$ cat src/rtl/tea_asme.sv
// tea_asme -- iterative TEA encryptor, one round per enabled clock.
//
// Ports:
//   clk       : clock; all state changes on its rising edge
//   rst       : asynchronous active-high reset
//   ena       : clock enable; when low every register holds
//   start     : encryption request, only looked at while in IDLE
//   data      : 64-bit plaintext, v0 = data[63:32], v1 = data[31:0]
//   key       : 48-bit variable key part, captured together with data
//   abort     : (only with TEA_ABORT_EN) cancel a running operation
//   rdy       : high in IDLE
//   busy      : high in ENC
//   done      : high in DONE only
//   data_out  : ciphertext {v0, v1}
//   key_out   : captured key register
//
// Handshake: start is a single-cycle request. It is accepted on an
// enabled edge while rdy is high. There is no queueing: a start seen
// while busy or done is simply dropped.
//
// Optional feature: define TEA_ABORT_EN to add the abort input.
module tea_asme (
  input  logic        clk,
  input  logic        rst,
  input  logic        ena,
  input  logic        start,
  input  logic [63:0] data,
  input  logic [47:0] key,
`ifdef TEA_ABORT_EN
  input  logic        abort,
`endif
  output logic        rdy,
  output logic        busy,
  output logic        done,
  output logic [63:0] data_out,
  output logic [47:0] key_out
);

  localparam logic [31:0] DELTA = 32'h9E3779B9;
  localparam logic [31:0] K0    = 32'h6B6C7568;
  localparam logic [31:0] K1    = 32'h20736920;

  typedef enum logic [1:0] {
    IDLE = 2'd0,
    ENC  = 2'd1,
    DONE = 2'd2
  } state_t;

  state_t      state_q, state_d;
  logic [31:0] v0_q, v0_d;
  logic [31:0] v1_q, v1_d;
  logic [31:0] sum_q, sum_d;
  logic [5:0]  cnt_q, cnt_d;
  logic [47:0] key_q, key_d;

  logic        abort_w;
  logic [31:0] k2, k3;
  logic [31:0] sum_rnd, v0_rnd, v1_rnd;
  logic [5:0]  cnt_rnd;

`ifdef TEA_ABORT_EN
  assign abort_w = abort;
`else
  assign abort_w = 1'b0;
`endif

  // Upper round keys come from the captured key; the lower two are fixed.
  assign k3 = {key_q[7:0], key_q[15:8], key_q[23:16], key_q[31:24]};
  assign k2 = {key_q[39:32], key_q[47:40], 16'h6874};

  // One full round; v1 uses the already-updated v0.
  always_comb begin
    sum_rnd = sum_q + DELTA;
    v0_rnd  = v0_q + (((v1_q << 4) + K0) ^ (v1_q + sum_rnd) ^ ((v1_q >> 5) + K1));
    v1_rnd  = v1_q + (((v0_rnd << 4) + k2) ^ (v0_rnd + sum_rnd) ^ ((v0_rnd >> 5) + k3));
    cnt_rnd = cnt_q + 6'd1;
  end

  always_comb begin
    state_d = state_q;
    v0_d    = v0_q;
    v1_d    = v1_q;
    sum_d   = sum_q;
    cnt_d   = cnt_q;
    key_d   = key_q;
    if (ena) begin
      case (state_q)
        IDLE: begin
          // abort outranks start in IDLE
          if (start && !abort_w) begin
            v0_d    = data[63:32];
            v1_d    = data[31:0];
            key_d   = key;
            sum_d   = 32'd0;
            cnt_d   = 6'd0;
            state_d = ENC;
          end
        end
        ENC: begin
          if (abort_w) begin
            v0_d    = 32'd0;
            v1_d    = 32'd0;
            sum_d   = 32'd0;
            cnt_d   = 6'd0;
            state_d = IDLE;
          end else begin
            v0_d  = v0_rnd;
            v1_d  = v1_rnd;
            sum_d = sum_rnd;
            cnt_d = cnt_rnd;
            if (cnt_rnd == 6'd32) state_d = DONE;
          end
        end
        DONE: begin
          if (abort_w) begin
            v0_d = 32'd0;
            v1_d = 32'd0;
          end
          state_d = IDLE;
        end
        default: state_d = IDLE;
      endcase
    end
  end

  always_ff @(posedge clk or posedge rst) begin
    if (rst) begin
      state_q <= IDLE;
      v0_q    <= 32'd0;
      v1_q    <= 32'd0;
      sum_q   <= 32'd0;
      cnt_q   <= 6'd0;
      key_q   <= 48'd0;
    end else begin
      state_q <= state_d;
      v0_q    <= v0_d;
      v1_q    <= v1_d;
      sum_q   <= sum_d;
      cnt_q   <= cnt_d;
      key_q   <= key_d;
    end
  end

  // Status decodes straight from the state register so reset shows at once.
  assign rdy      = (state_q == IDLE);
  assign busy     = (state_q == ENC);
  assign done     = (state_q == DONE);
  assign data_out = {v0_q, v1_q};
  assign key_out  = key_q;

endmodule

$ cat config.mk
export PLATFORM = ihp-sg13g2
export DESIGN_NAME = tea_asme
export DESIGN_NICKNAME = d
export VERILOG_FILES = /design/src/rtl/tea_asme.sv
export SDC_FILE = /design/constraint.sdc
export NUM_CORES = 1
export LEC_CHECK = 0
export BUFFER_PORTS_ARGS = -buffer_cell sg13g2_buf_2
export CELL_PAD_IN_SITES_DETAIL_PLACEMENT = 0
export CELL_PAD_IN_SITES_GLOBAL_PLACEMENT = 1
export CORE_MARGIN = 20
export CORE_UTILIZATION = 51
export CTS_CLUSTER_DIAMETER = 150
export DETAILED_ROUTE_END_ITERATION = 8
export GPL_ROUTABILITY_DRIVEN = 0
export GPL_TIMING_DRIVEN = 1
export PLACE_DENSITY_LB_ADDON = 0.3
export SLEW_MARGIN = 20
export SYNTH_ARGS = -nofsm -noshare
export SYNTH_HDL_FRONTEND = slang
export SYNTH_SLANG_ARGS = --single-unit
$ cat constraint.sdc
create_clock -name clk -period 17.3 [get_ports clk]
set_clock_uncertainty 0.1 [all_clocks]
set_input_delay 0.865 -clock clk [delete_from_list [all_inputs] [get_ports clk]]
set_output_delay 0.865 -clock clk [all_outputs]
set_load 0.05 [all_outputs]
Word level (Yosys, flattened, before mapping)
Index checks and enable logic that the tools add are counted.

cells by class
  add/subtract/negate cells = 10
  eq/ne operators = 5
  multiplexer cells = 11
  bitwise gates (word level) = 4
  reductions and logical operators = 5

operator list
  kind                                            count
  case mux 32 bit (2 select lines)                3
  adder 32 bit                                    5
  two-way mux 32 bit                              3
  bitwise XOR 32 bit                              3
  adder 27 x 32 -> 32 bit                         1
  adder 32 x 31 -> 32 bit, second input constant  1
  adder 32 bit, second input constant             1
  bitwise XOR 32 x 31 -> 32 bit                   1
  adder 27 x 30 -> 31 bit, second input constant  1
  case mux 6 bit (2 select lines)                 1
  AND reduction 3 bit                             3
  adder 6 x 1 -> 6 bit, second input constant     1
  == test 6 bit, second input constant            1
  two-way mux 6 bit                               1
  two-way mux 2 bit                               2
  case mux 2 bit (2 select lines)                 1
  == test 2 x 1 -> 1 bit, second input constant   1
  == test 2 bit, second input constant            1
  logical NOT 2 bit                               1
  != test 2 x 1 -> 1 bit, second input constant   1
  != test 2 bit, second input constant            1
  nonzero test 2 bit                              1

word-level totals
  register bits = 152
  input port bits = 116
  logic and storage cells = 41

Longest topological paths before layout
Gate-level depths: netlist of the first run.

  word-level depth = 10
  mapped depth = 55

Worst setup path after synthesis of the first run
Ideal clock, no wire load.

  path kind = reg2reg
  from = register v1_q[0]
  to = register v1_q[29]
  setup time = 0.139 ns
  data arrival time = 6.142 ns
  setup slack = 10.919 ns
  stages on the path, launching flop included = 46
  clock period less this slack = 6.381 ns
  cell sequence = dfrbpq_1 buf_4 o21ai_1 buf_1 a221oi_1 xnor2_1 mux2_1 nor3_1 or4_1 buf_4 a22oi_1 buf_4 or4_1 nand3_1 buf_8 or3_1 buf_2 a221oi_1 (+10 left out) o21ai_1 nand4_1 nand2_2 a221oi_1 nor4_2 nor4_1 or3_1 buf_2 a221oi_1 nor2_2 xnor2_1 a221oi_1 o21ai_1 nand3_1 a21oi_2 xor2_1 mux2_1 a221oi_1

on the way
  cells in the longest elaborated chain, start to end = 9
  elaborated cells between the ends (all ways) = 12

ends and longest elaborated chain
  item                                                     line  source
  start: declaration                                       51    logic [31:0] v1_q, v1_d;
  start signal: assignment                                 137   v1_q <= v1_d;
  adder 32 bit or adder 32 x 31 -> 32 bit (tied branches)  74    v0_rnd = v0_q + (((v1_q << 4) + K0) ^ (v1_q + sum_rnd) ^ ((v1_q >> 5) + K1));
  bitwise XOR 32 bit                                       74
  bitwise XOR 32 x 31 -> 32 bit                            74
  adder 32 bit                                             74
  adder 32 bit                                             75    v1_rnd = v1_q + (((v0_rnd << 4) + k2) ^ (v0_rnd + sum_rnd) ^ ((v0_rnd >> 5) + k3));
  bitwise XOR 32 bit (2 in series)                         75
  adder 32 bit (*)                                         75
  case mux 32 bit (2 select lines) (*)                     87    case (state_q)

Mark *: on every way between the ends. The rest lies on a longest branch, timed or not.
A chain may end at the register's enable or synchronous reset.

Worst setup path in the final report of the first run
  from = register sum_q[0]
  to = register v1_q[29]

on the way
  cells in the longest elaborated chain, start to end = 10
  elaborated cells between the ends (all ways) = 12

ends and longest elaborated chain
  item                                  line  source
  start: declaration                    52    logic [31:0] sum_q, sum_d;
  start signal: assignment              138   sum_q <= sum_d;
  adder 32 bit (*)                      73    sum_rnd = sum_q + DELTA;
  adder 32 bit                          74
  bitwise XOR 32 bit                    74
  bitwise XOR 32 x 31 -> 32 bit         74
  adder 32 bit                          74
  adder 32 bit                          75
  bitwise XOR 32 bit                    75
  bitwise XOR 32 bit (*)                75
  adder 32 bit (*)                      75
  case mux 32 bit (2 select lines) (*)  87

Marked as above.

==> results of run 1 <==
-- critical path: cells and delay by family (launching register included) --
family          cells  cell delay, ns
xor+xnor            3            0.84
simple gates       16            3.31
compound gates     13            2.49
mux                 3            0.61
buf+inv             5            1.04
flops               1            0.19
-- through the flow --
stage / hold slack (ns) / std cells
final: 0.208 / 3327
after global routing: 0.228 / 3327
after CTS: 0.208 / 3327
after detailed placement: 0.198 / 3270
after global placement: 0.190 / 3270
after floorplan: 0.178 / 3213
-- placed cells by master, fill, tap and decap left out, drive strengths merged, types with 70 or more instances in the layout --
cell type,count
buf,510
xnor2,428
o21ai,317
nand2,301
nor2,253
a21oi,214
dfrbpq,152
nand3,150
inv,132
nor3,110
nor4,86
a221oi,79
a21o,72
xor2,70
-- registers in the layout, summed over array words and instances (netlist names) --
signal	cells
sum_q	32
state_q	2
key_out	48
cnt_q	6
v1_q	32
v0_q	32
-- cells in the mapped netlist, drive strengths merged --
cell,number
nand2b,52
nand3b,11
and2,69
a22oi,55
nor2b,23
nand2,301
buf,404
or3,29
a21o,72
o21ai,317
nor2,253
mux2,47
and3,18
nand3,150
nor4,86
dfrbpq,152
a21oi,214
xor2,70
a221oi,79
xnor2,428
and4,22
or4,29
or2,42
nand4,56
inv,124
nor3,110
-- cell families (layout without fill, tap and decap cells) --
group | after synthesis | count (layout)
simple gates | 1251 | 1251
compound gates | 737 | 737
buf+inv | 528 | 642
xor+xnor | 498 | 498
flops | 152 | 152
mux | 47 | 47
-- final cells by class --
cell class              instances  area, µm²
fillers                      4520      34400
multi-input cells            2533      26900
flip-flops and latches        152       7450
repair buffers                461       3760
clock buffers                  49       1500
inverters                     124        677
clock inverters                 8       43.5
-- per-layer routing --
metal	wire length [µm]	vias up	part of all wire
Metal5	188	-	0.0017
Metal4	6950	22	0.064
Metal3	50600	1111	0.47
Metal2	51000	11100	0.47
Metal1	-	11300	-
-- path summary, 6_finish.rpt --
path,startpoint,to,slack (ns),cells past startpoint
worst max-delay path,sum_q[0],v1_q[29],8.56,40
worst min-delay path,v0_q[20],v0_q[20],0.21,2
worst max register to register,sum_q[0],v1_q[29],8.56,40
worst min register to register,v0_q[20],v0_q[20],0.21,2
max in group asynchronous,rst,sum_q[17],14.98,7
min in group asynchronous,rst,key_out[24],0.73,2
==> flow_summary.ini, run 1 <==
[sta]
setup_tns_ns = 0
timing.final.crit_share = 0.505
period_needed_ns = 8.74
clock.fmax_ghz = 0.114
hold_viol_final = 0
drv_fanout = 1
setup_viol = 0
slew_headroom = 0.726
maxSlewViolCount = 0
setup_ws_ns = 8.56
tightest_slew_ns = 0.688
rsz0062_at_grt = false

[status]
outcome = finished with violations
violations = fanout limit

[clock_network]
cts_tree = built
cts.sinks = 152
cts_root_buffer = buf_8
clk_pin_slew_ns = 0.03
post_cts_resized = 0
cts.path.max_buffers = 3
insertion_delay_ns = 0.39
post-cts-setup-buffers = 0
cts_buffers = 49
ctsHoldBuffers = 0
cts_max_level = 5

[detailed_routing]
ant_nets = 0
dr.pass1.iters = 8
drcViolationCount = 0
via_per_inst = 7.05
routed_wl_mm = 109
vias = 23500
wl_per_cell_um = 32.7
drtIter0Drc = 1756

[yosys]
yosysTopAreaCell = dfrbpq_1
syn_nets = 3329
syn_area_per_cell_um2 = 12.0
synthCells = 3213
synth_xor_area_frac = 0.187
synthMuxAreaShare = 0.0221
synth-seq-cells = 152
yosys.area.top_type_share = 0.193
synth.distinct_cells = 37
synth_area_leaders = dfrbpq_1, xnor2_1, o21ai_1, nand2_1, buf_1
ys_seq_area_frac = 0.193
synth_area_um2 = 38600
post_synth_and_or_nand_nor_area_fraction = 0.294
yosys_warnings = 1
synth_comb_area_leader = simple AND/OR/NAND/NOR gates
synth_compound_area_frac = 0.195

[finish]
synthToLayoutAreaGrowth_pct = 4.67
final_nets = 3437
final_util = 0.540
drive_above_1_share = 0.0953
diodes = 0
final_area_um2 = 40400

[critical_path]
crit_type = register to register
end_kind = register
cp_slowest_cell = nor4_1
arrival_ns = 8.88
cpMostUsedCell = a221oi_1
start_kind = register
crit_path_max_fanout = 8
required_ns = 17.44
cp_slowest_stage_delay_ns = 0.46

[die]
rows = 72
core_um2 = 74700
die_area_um2 = 99200
ios = 231
start_util = 0.516
tap_cells = 0
dieHeight_um = 315
die_w_um = 315

[global_route]
grtUsageTotal = 0.140
overflow = 0
grt_busiest_layer = Metal2
metal2_usage = 0.328
grt_use_metal3 = 0.235
grt_pass1_wl_mm = 162
grt_max_degree = 17
antenna_found_initial = 0
grt_pass1_vias = 22500
metal4_usage = 0.00651

[worst_hold_path]
min_path_type = register to register

[run]
drv_cap = 0

[place]
dpl_cell_area_um2 = 38800
pre_cts_slack_ns = 8.89
place_hpwl_mm = 89.5
io_buffers = 230
Power of run 1 is left out: the tool's default activity adds up to more than one toggle a clock period on the data nets, which glitch-free logic cannot reach.
==> run 2, diff against run 1 <==
Settings changed: ABC_AREA from default to 1, CORE_UTILIZATION 51 to 41.
Clock period 17.3 ns to 7.2 ns, I/O delays scaled along.
==> run 2 against run 1 <==
The flow still finishes with violations (fanout limit). Die area shrank 4.4%. Clock-buffer cell count unchanged. Non-clock buffer count is 136 lower. Synthesized cell count shrank 22%. Critical path type unchanged. Critical endpoint is now v1_q[31].
==> flow_summary.ini, run 2 <==
[finish]
fill_cells = 4593
final_nets = 2891
synthToLayoutAreaGrowth_pct = 10.0
diodes = 0
largest_reg_flops = 48
drive_above_1_share = 0.198
layout_common_cells = nand2_1, xnor2_1, inv_1
final_common_cell = nand2_1
finalNonFillerCells = 2781
final_util = 0.457

[detailed_routing]
drcViolationCount = 0
via_per_inst = 5.77
routed-wl-metal3_mm = 33.6
dr.pass1.iters = 4
routed_wl_mm = 75.7
drtIter0Drc = 783
ant_nets = 0
metal2_length_mm = 39.4
routed-wl-metal4_mm = 2.73
vias = 16100
wl_per_cell_um = 27.2

[die]
dieHeight_um = 308
core_um2 = 70900
tap_cells = 0
ios = 231
die_w_um = 308
rows = 70
start_util = 0.416
die_area_um2 = 94900

[global_route]
grtUsageTotal = 0.103
overflow = 0
antenna_found_initial = 0
grt_pass1_wl_mm = 112
grt_max_degree = 17
grt_pass1_vias = 15900

[critical_path]
required_ns = 7.37
cpMostUsedCell = nand2_2
cp_slowest_cell = xor2_1
start_kind = register
crit_type = register to register
arrival_ns = 6.20
crit_path_max_fanout = 7
cp_slowest_stage_delay_ns = 0.35
end_kind = register

[clock_network]
post-cts-setup-buffers = 0
cts_root_buffer = buf_8
cts.sinks = 152
cts.path.max_buffers = 3
cts_max_level = 5
insertion_delay_ns = 0.39
cts_tree = built
clk_pin_slew_ns = 0.03
cts_buffers = 49

[yosys]
synth.top_cells.by_count = nand2_1, xnor2_1, inv_1
syn_nets = 2625
synth_area_um2 = 29400
synth-seq-cells = 152
synth_area_leaders = dfrbpq_1, nand2_1, xnor2_1, o21ai_1, nand2_2
yosysTopAreaCell = dfrbpq_1
yosys_warnings = 1
syn_area_per_cell_um2 = 11.7
ys_seq_area_frac = 0.253
yosys.area.top_type_share = 0.253
synth_most_common_cell = nand2_1
synthCells = 2509
ys.flop_type = dfrbpq_1
synth.distinct_cells = 33

[worst_hold_path]
min_path_type = input pin to register

[place]
place_hpwl_mm = 64.2
io_buffers = 230
dp.cells = 2720

[status]
violations = fanout limit
outcome = finished with violations

[sta]
tightest_slew_ns = 0.451
hold_viol_final = 0
maxSlewViolCount = 0
setup_viol = 0
timing.final.crit_share = 0.838
clock.fmax_ghz = 0.166
drv_fanout = 1
setup_tns_ns = 0
period_needed_ns = 6.04
whs_ns = 0.0401
rsz0062_at_grt = false
slew_headroom = 0.820

[run]
drv_cap = 0
run 2: changes by cell type in the layout (fill, tap and decap cells not counted), sizes merged, moves of 88 or more:
| cell | previous run | this run |
|---|---|---|
| buf | 510 | 370 |
| inv | 132 | 294 |
| nand2 | 301 | 703 |
| nor3 | 110 | 22 |
| o21ai | 317 | 204 |
| xnor2 | 428 | 270 |
run 2: routing by layer:
metal,part of all wire,track usage,up-vias
Metal3,0.44,0.167,320
Metal2,0.52,0.252,7261
Metal4,0.036,0.00153,0
Metal5,0,0,-
Metal1,-,-,8475
run 2: through the flow:
step                cell area (µm²)  setup slack (ns)
finish                        32400              1.16
detailed placement            30800              1.12
global placement              30800              1.33
floorplan                     29400              2.38
global route                  32400             0.360
CTS                           32300              1.11
run 2: critical path, delay by kind of cell (launching register included):
family                    cells  cell delay, ns
DFF                           1            0.22
xor gates and xnor gates      7            1.08
and+or+nand+nor              46            4.44
buffers and inverters         1            0.07
run 2: timing repair:
action,in CTS,in global routing
endpoints found under the hold margin,0,4
resized for setup,0,0
hold buffers,0,4
run 2: cells by family after synthesis:
group                  synth area share
AO/OA/AOI/OAI                     0.108
flip-flops                        0.253
XOR/XNOR                          0.159
multiplexers                    0.00924
buffers and inverters             0.107
AND/OR/NAND/NOR                   0.365
run 2: final timing paths:
kind	startpoint	end	slack [ns]	cells past startpoint
worst max-delay path	sum_q[1]	v1_q[31]	1.16	54
worst min-delay path	key[47]	key_out[47]	0.04	3
worst max register to register	sum_q[1]	v1_q[31]	1.16	54
worst min register to register	cnt_q[4]	cnt_q[4]	0.20	2
max in group asynchronous	rst	key_out[8]	5.24	7
min in group asynchronous	rst	v0_q[0]	0.30	2
run 2: final cells by class:
| type | count | area, µm² | area share |
|---|---|---|---|
| Multi-Input combinational cell | 1961 | 18900 | 0.582 |
| Sequential cell | 152 | 7450 | 0.230 |
| Timing Repair Buffer | 325 | 2810 | 0.0868 |
| Inverter | 286 | 1720 | 0.0532 |
| Clock buffer | 49 | 1500 | 0.0464 |
| Clock inverter | 8 | 43.5 | 0.00134 |
Power of run 2 is left out for the same reason.
==> run 3, diff against run 2 <==
Clock period 7.2 ns to 5.5 ns, I/O delays scaled along.
==> run 3 against run 2 <==
The run ends with fanout limit, setup timing unresolved. Cell area is 9.7% higher. Sequential share of layout area is 2.0 points lower. First-iteration DRC count up 22%. Flip-flop and latch count unchanged. Die area stayed put. Fmax grew 8.2%. Critical path depth increased by 3. Utilization rose by 4.4 points. Clock-buffer cell count is the same. Critical path type unchanged. Critical endpoint unchanged. Largest cell class unchanged. Highest routed layer is now Metal5.
==> flow_summary.ini, run 3 (synthesis gave the netlist of run 2 again) <==
[finish]
fill_cells = 4451
finalNonFillerCells = 3060
synthToLayoutAreaGrowth_pct = 20.7
final_nets = 3170
final_common_cell = nand2_1
drive_above_1_share = 0.202
diodes = 0
layout_common_cells = nand2_1, xnor2_1, buf_2, buf_1, inv_1
largest_reg_flops = 48

[run]
drv_cap = 0

[clock_network]
cts.path.max_buffers = 3
clk_pin_slew_ns = 0.03
cts_root_buffer = buf_8
cts_max_level = 5
cts_buffers = 49
insertion_delay_ns = 0.39
cts_tree = built
cts.sinks = 152

[critical_path]
arrival_ns = 5.75
end_kind = register
crit_family = simple AND/OR/NAND/NOR gates
crit_buf_inv = 5
crit_type = register to register
start_kind = register
cpMostUsedCell = nand2_2
required_ns = 5.67
cp_slowest_cell = dfrbpq_2
crit_path_max_fanout = 4
cp_slowest_stage_delay_ns = 0.19

[detailed_routing]
ant_nets = 0
via_per_inst = 5.58
routed_wl_mm = 78.6
drcViolationCount = 0
dr.pass1.iters = 5
vias = 17100
drtIter0Drc = 954
wl_per_cell_um = 25.7

[sta]
whs_ns = 0.0283
clock.fmax_ghz = 0.179
setup_ws_ns = -0.0808
setup_viol = 3
timing.final.crit_share = 1.01
tightest_slew_ns = 0.308
slew_headroom = 0.877
hold_viol_final = 0
period_needed_ns = 5.58
maxSlewViolCount = 0
drv_fanout = 1
rsz0062_at_grt = true
setup_tns_ns = -0.194

[die]
ios = 231
core_um2 = 70900
die_w_um = 308
dieHeight_um = 308
rows = 70
tap_cells = 0
die_area_um2 = 94900
start_util = 0.416

[global_route]
grt_max_degree = 17
grt_pass1_wl_mm = 116
antenna_found_initial = 0
grtUsageTotal = 0.106
overflow = 0
grt_pass1_vias = 16800

[status]
outcome = finished with violations
violations = fanout limit, setup timing

[place]
dp.cells = 2830
io_buffers = 230
pre_cts_slack_ns = -0.139
place_hpwl_mm = 65.5

[worst_hold_path]
min_path_type = input pin to register
[run 3: final timing paths]
check | from | end | cells past startpoint | slack [ns]
worst max register to register | sum_q[1] | v1_q[31] | 57 | -0.08
max in group asynchronous | rst | key_out[43] | 7 | 3.87
worst min-delay path | data[26] | v1_q[26] | 3 | 0.03
min in group asynchronous | rst | v0_q[0] | 3 | 0.28
worst min register to register | cnt_q[4] | cnt_q[4] | 2 | 0.20
worst max-delay path | sum_q[1] | v1_q[31] | 57 | -0.08
[run 3: per-stage QoR]
step           utilization  cell area (µm²)
2_1_floorplan            -            29400
3_3_place_gp         0.446            31600
3_5_place_dp         0.446            31600
4_1_cts              0.493            34900
5_1_grt              0.502            35500
6_report             0.502            35500
[run 3: final cells by class]
cell class	instances	area, µm²	area share
inverters	286	1730	0.0485
clock buffers	49	1500	0.0423
clock inverters	8	43.5	0.00123
flip-flops and latches	152	7450	0.210
multi-input cells	1961	19000	0.535
repair buffers	604	5800	0.163
[run 3: repair_timing]
item	in CTS	in global routing
pin swaps	12	65
hold buffers	97	0
endpoints found under the hold margin	97	0
setup endpoints to repair	6	11
setup buffers	21	56
resized for setup	2	45
[run 3: worst register-to-register path: cells and delay by family, from the launching register on]
family                    cells  stage delay, ns
xor gates and xnor gates      5            0.73
DFF                           1            0.19
buffers and inverters         5            0.50
and+or+nand+nor              47            3.93
[run 3: metal layers]
layer	routed length (µm)	track usage	share of wire
Metal3	34300	0.170	0.44
Metal5	45	0	0.00057
Metal2	41500	0.263	0.53
Metal4	2680	0.000406	0.034
Power of run 3 is left out for the same reason.
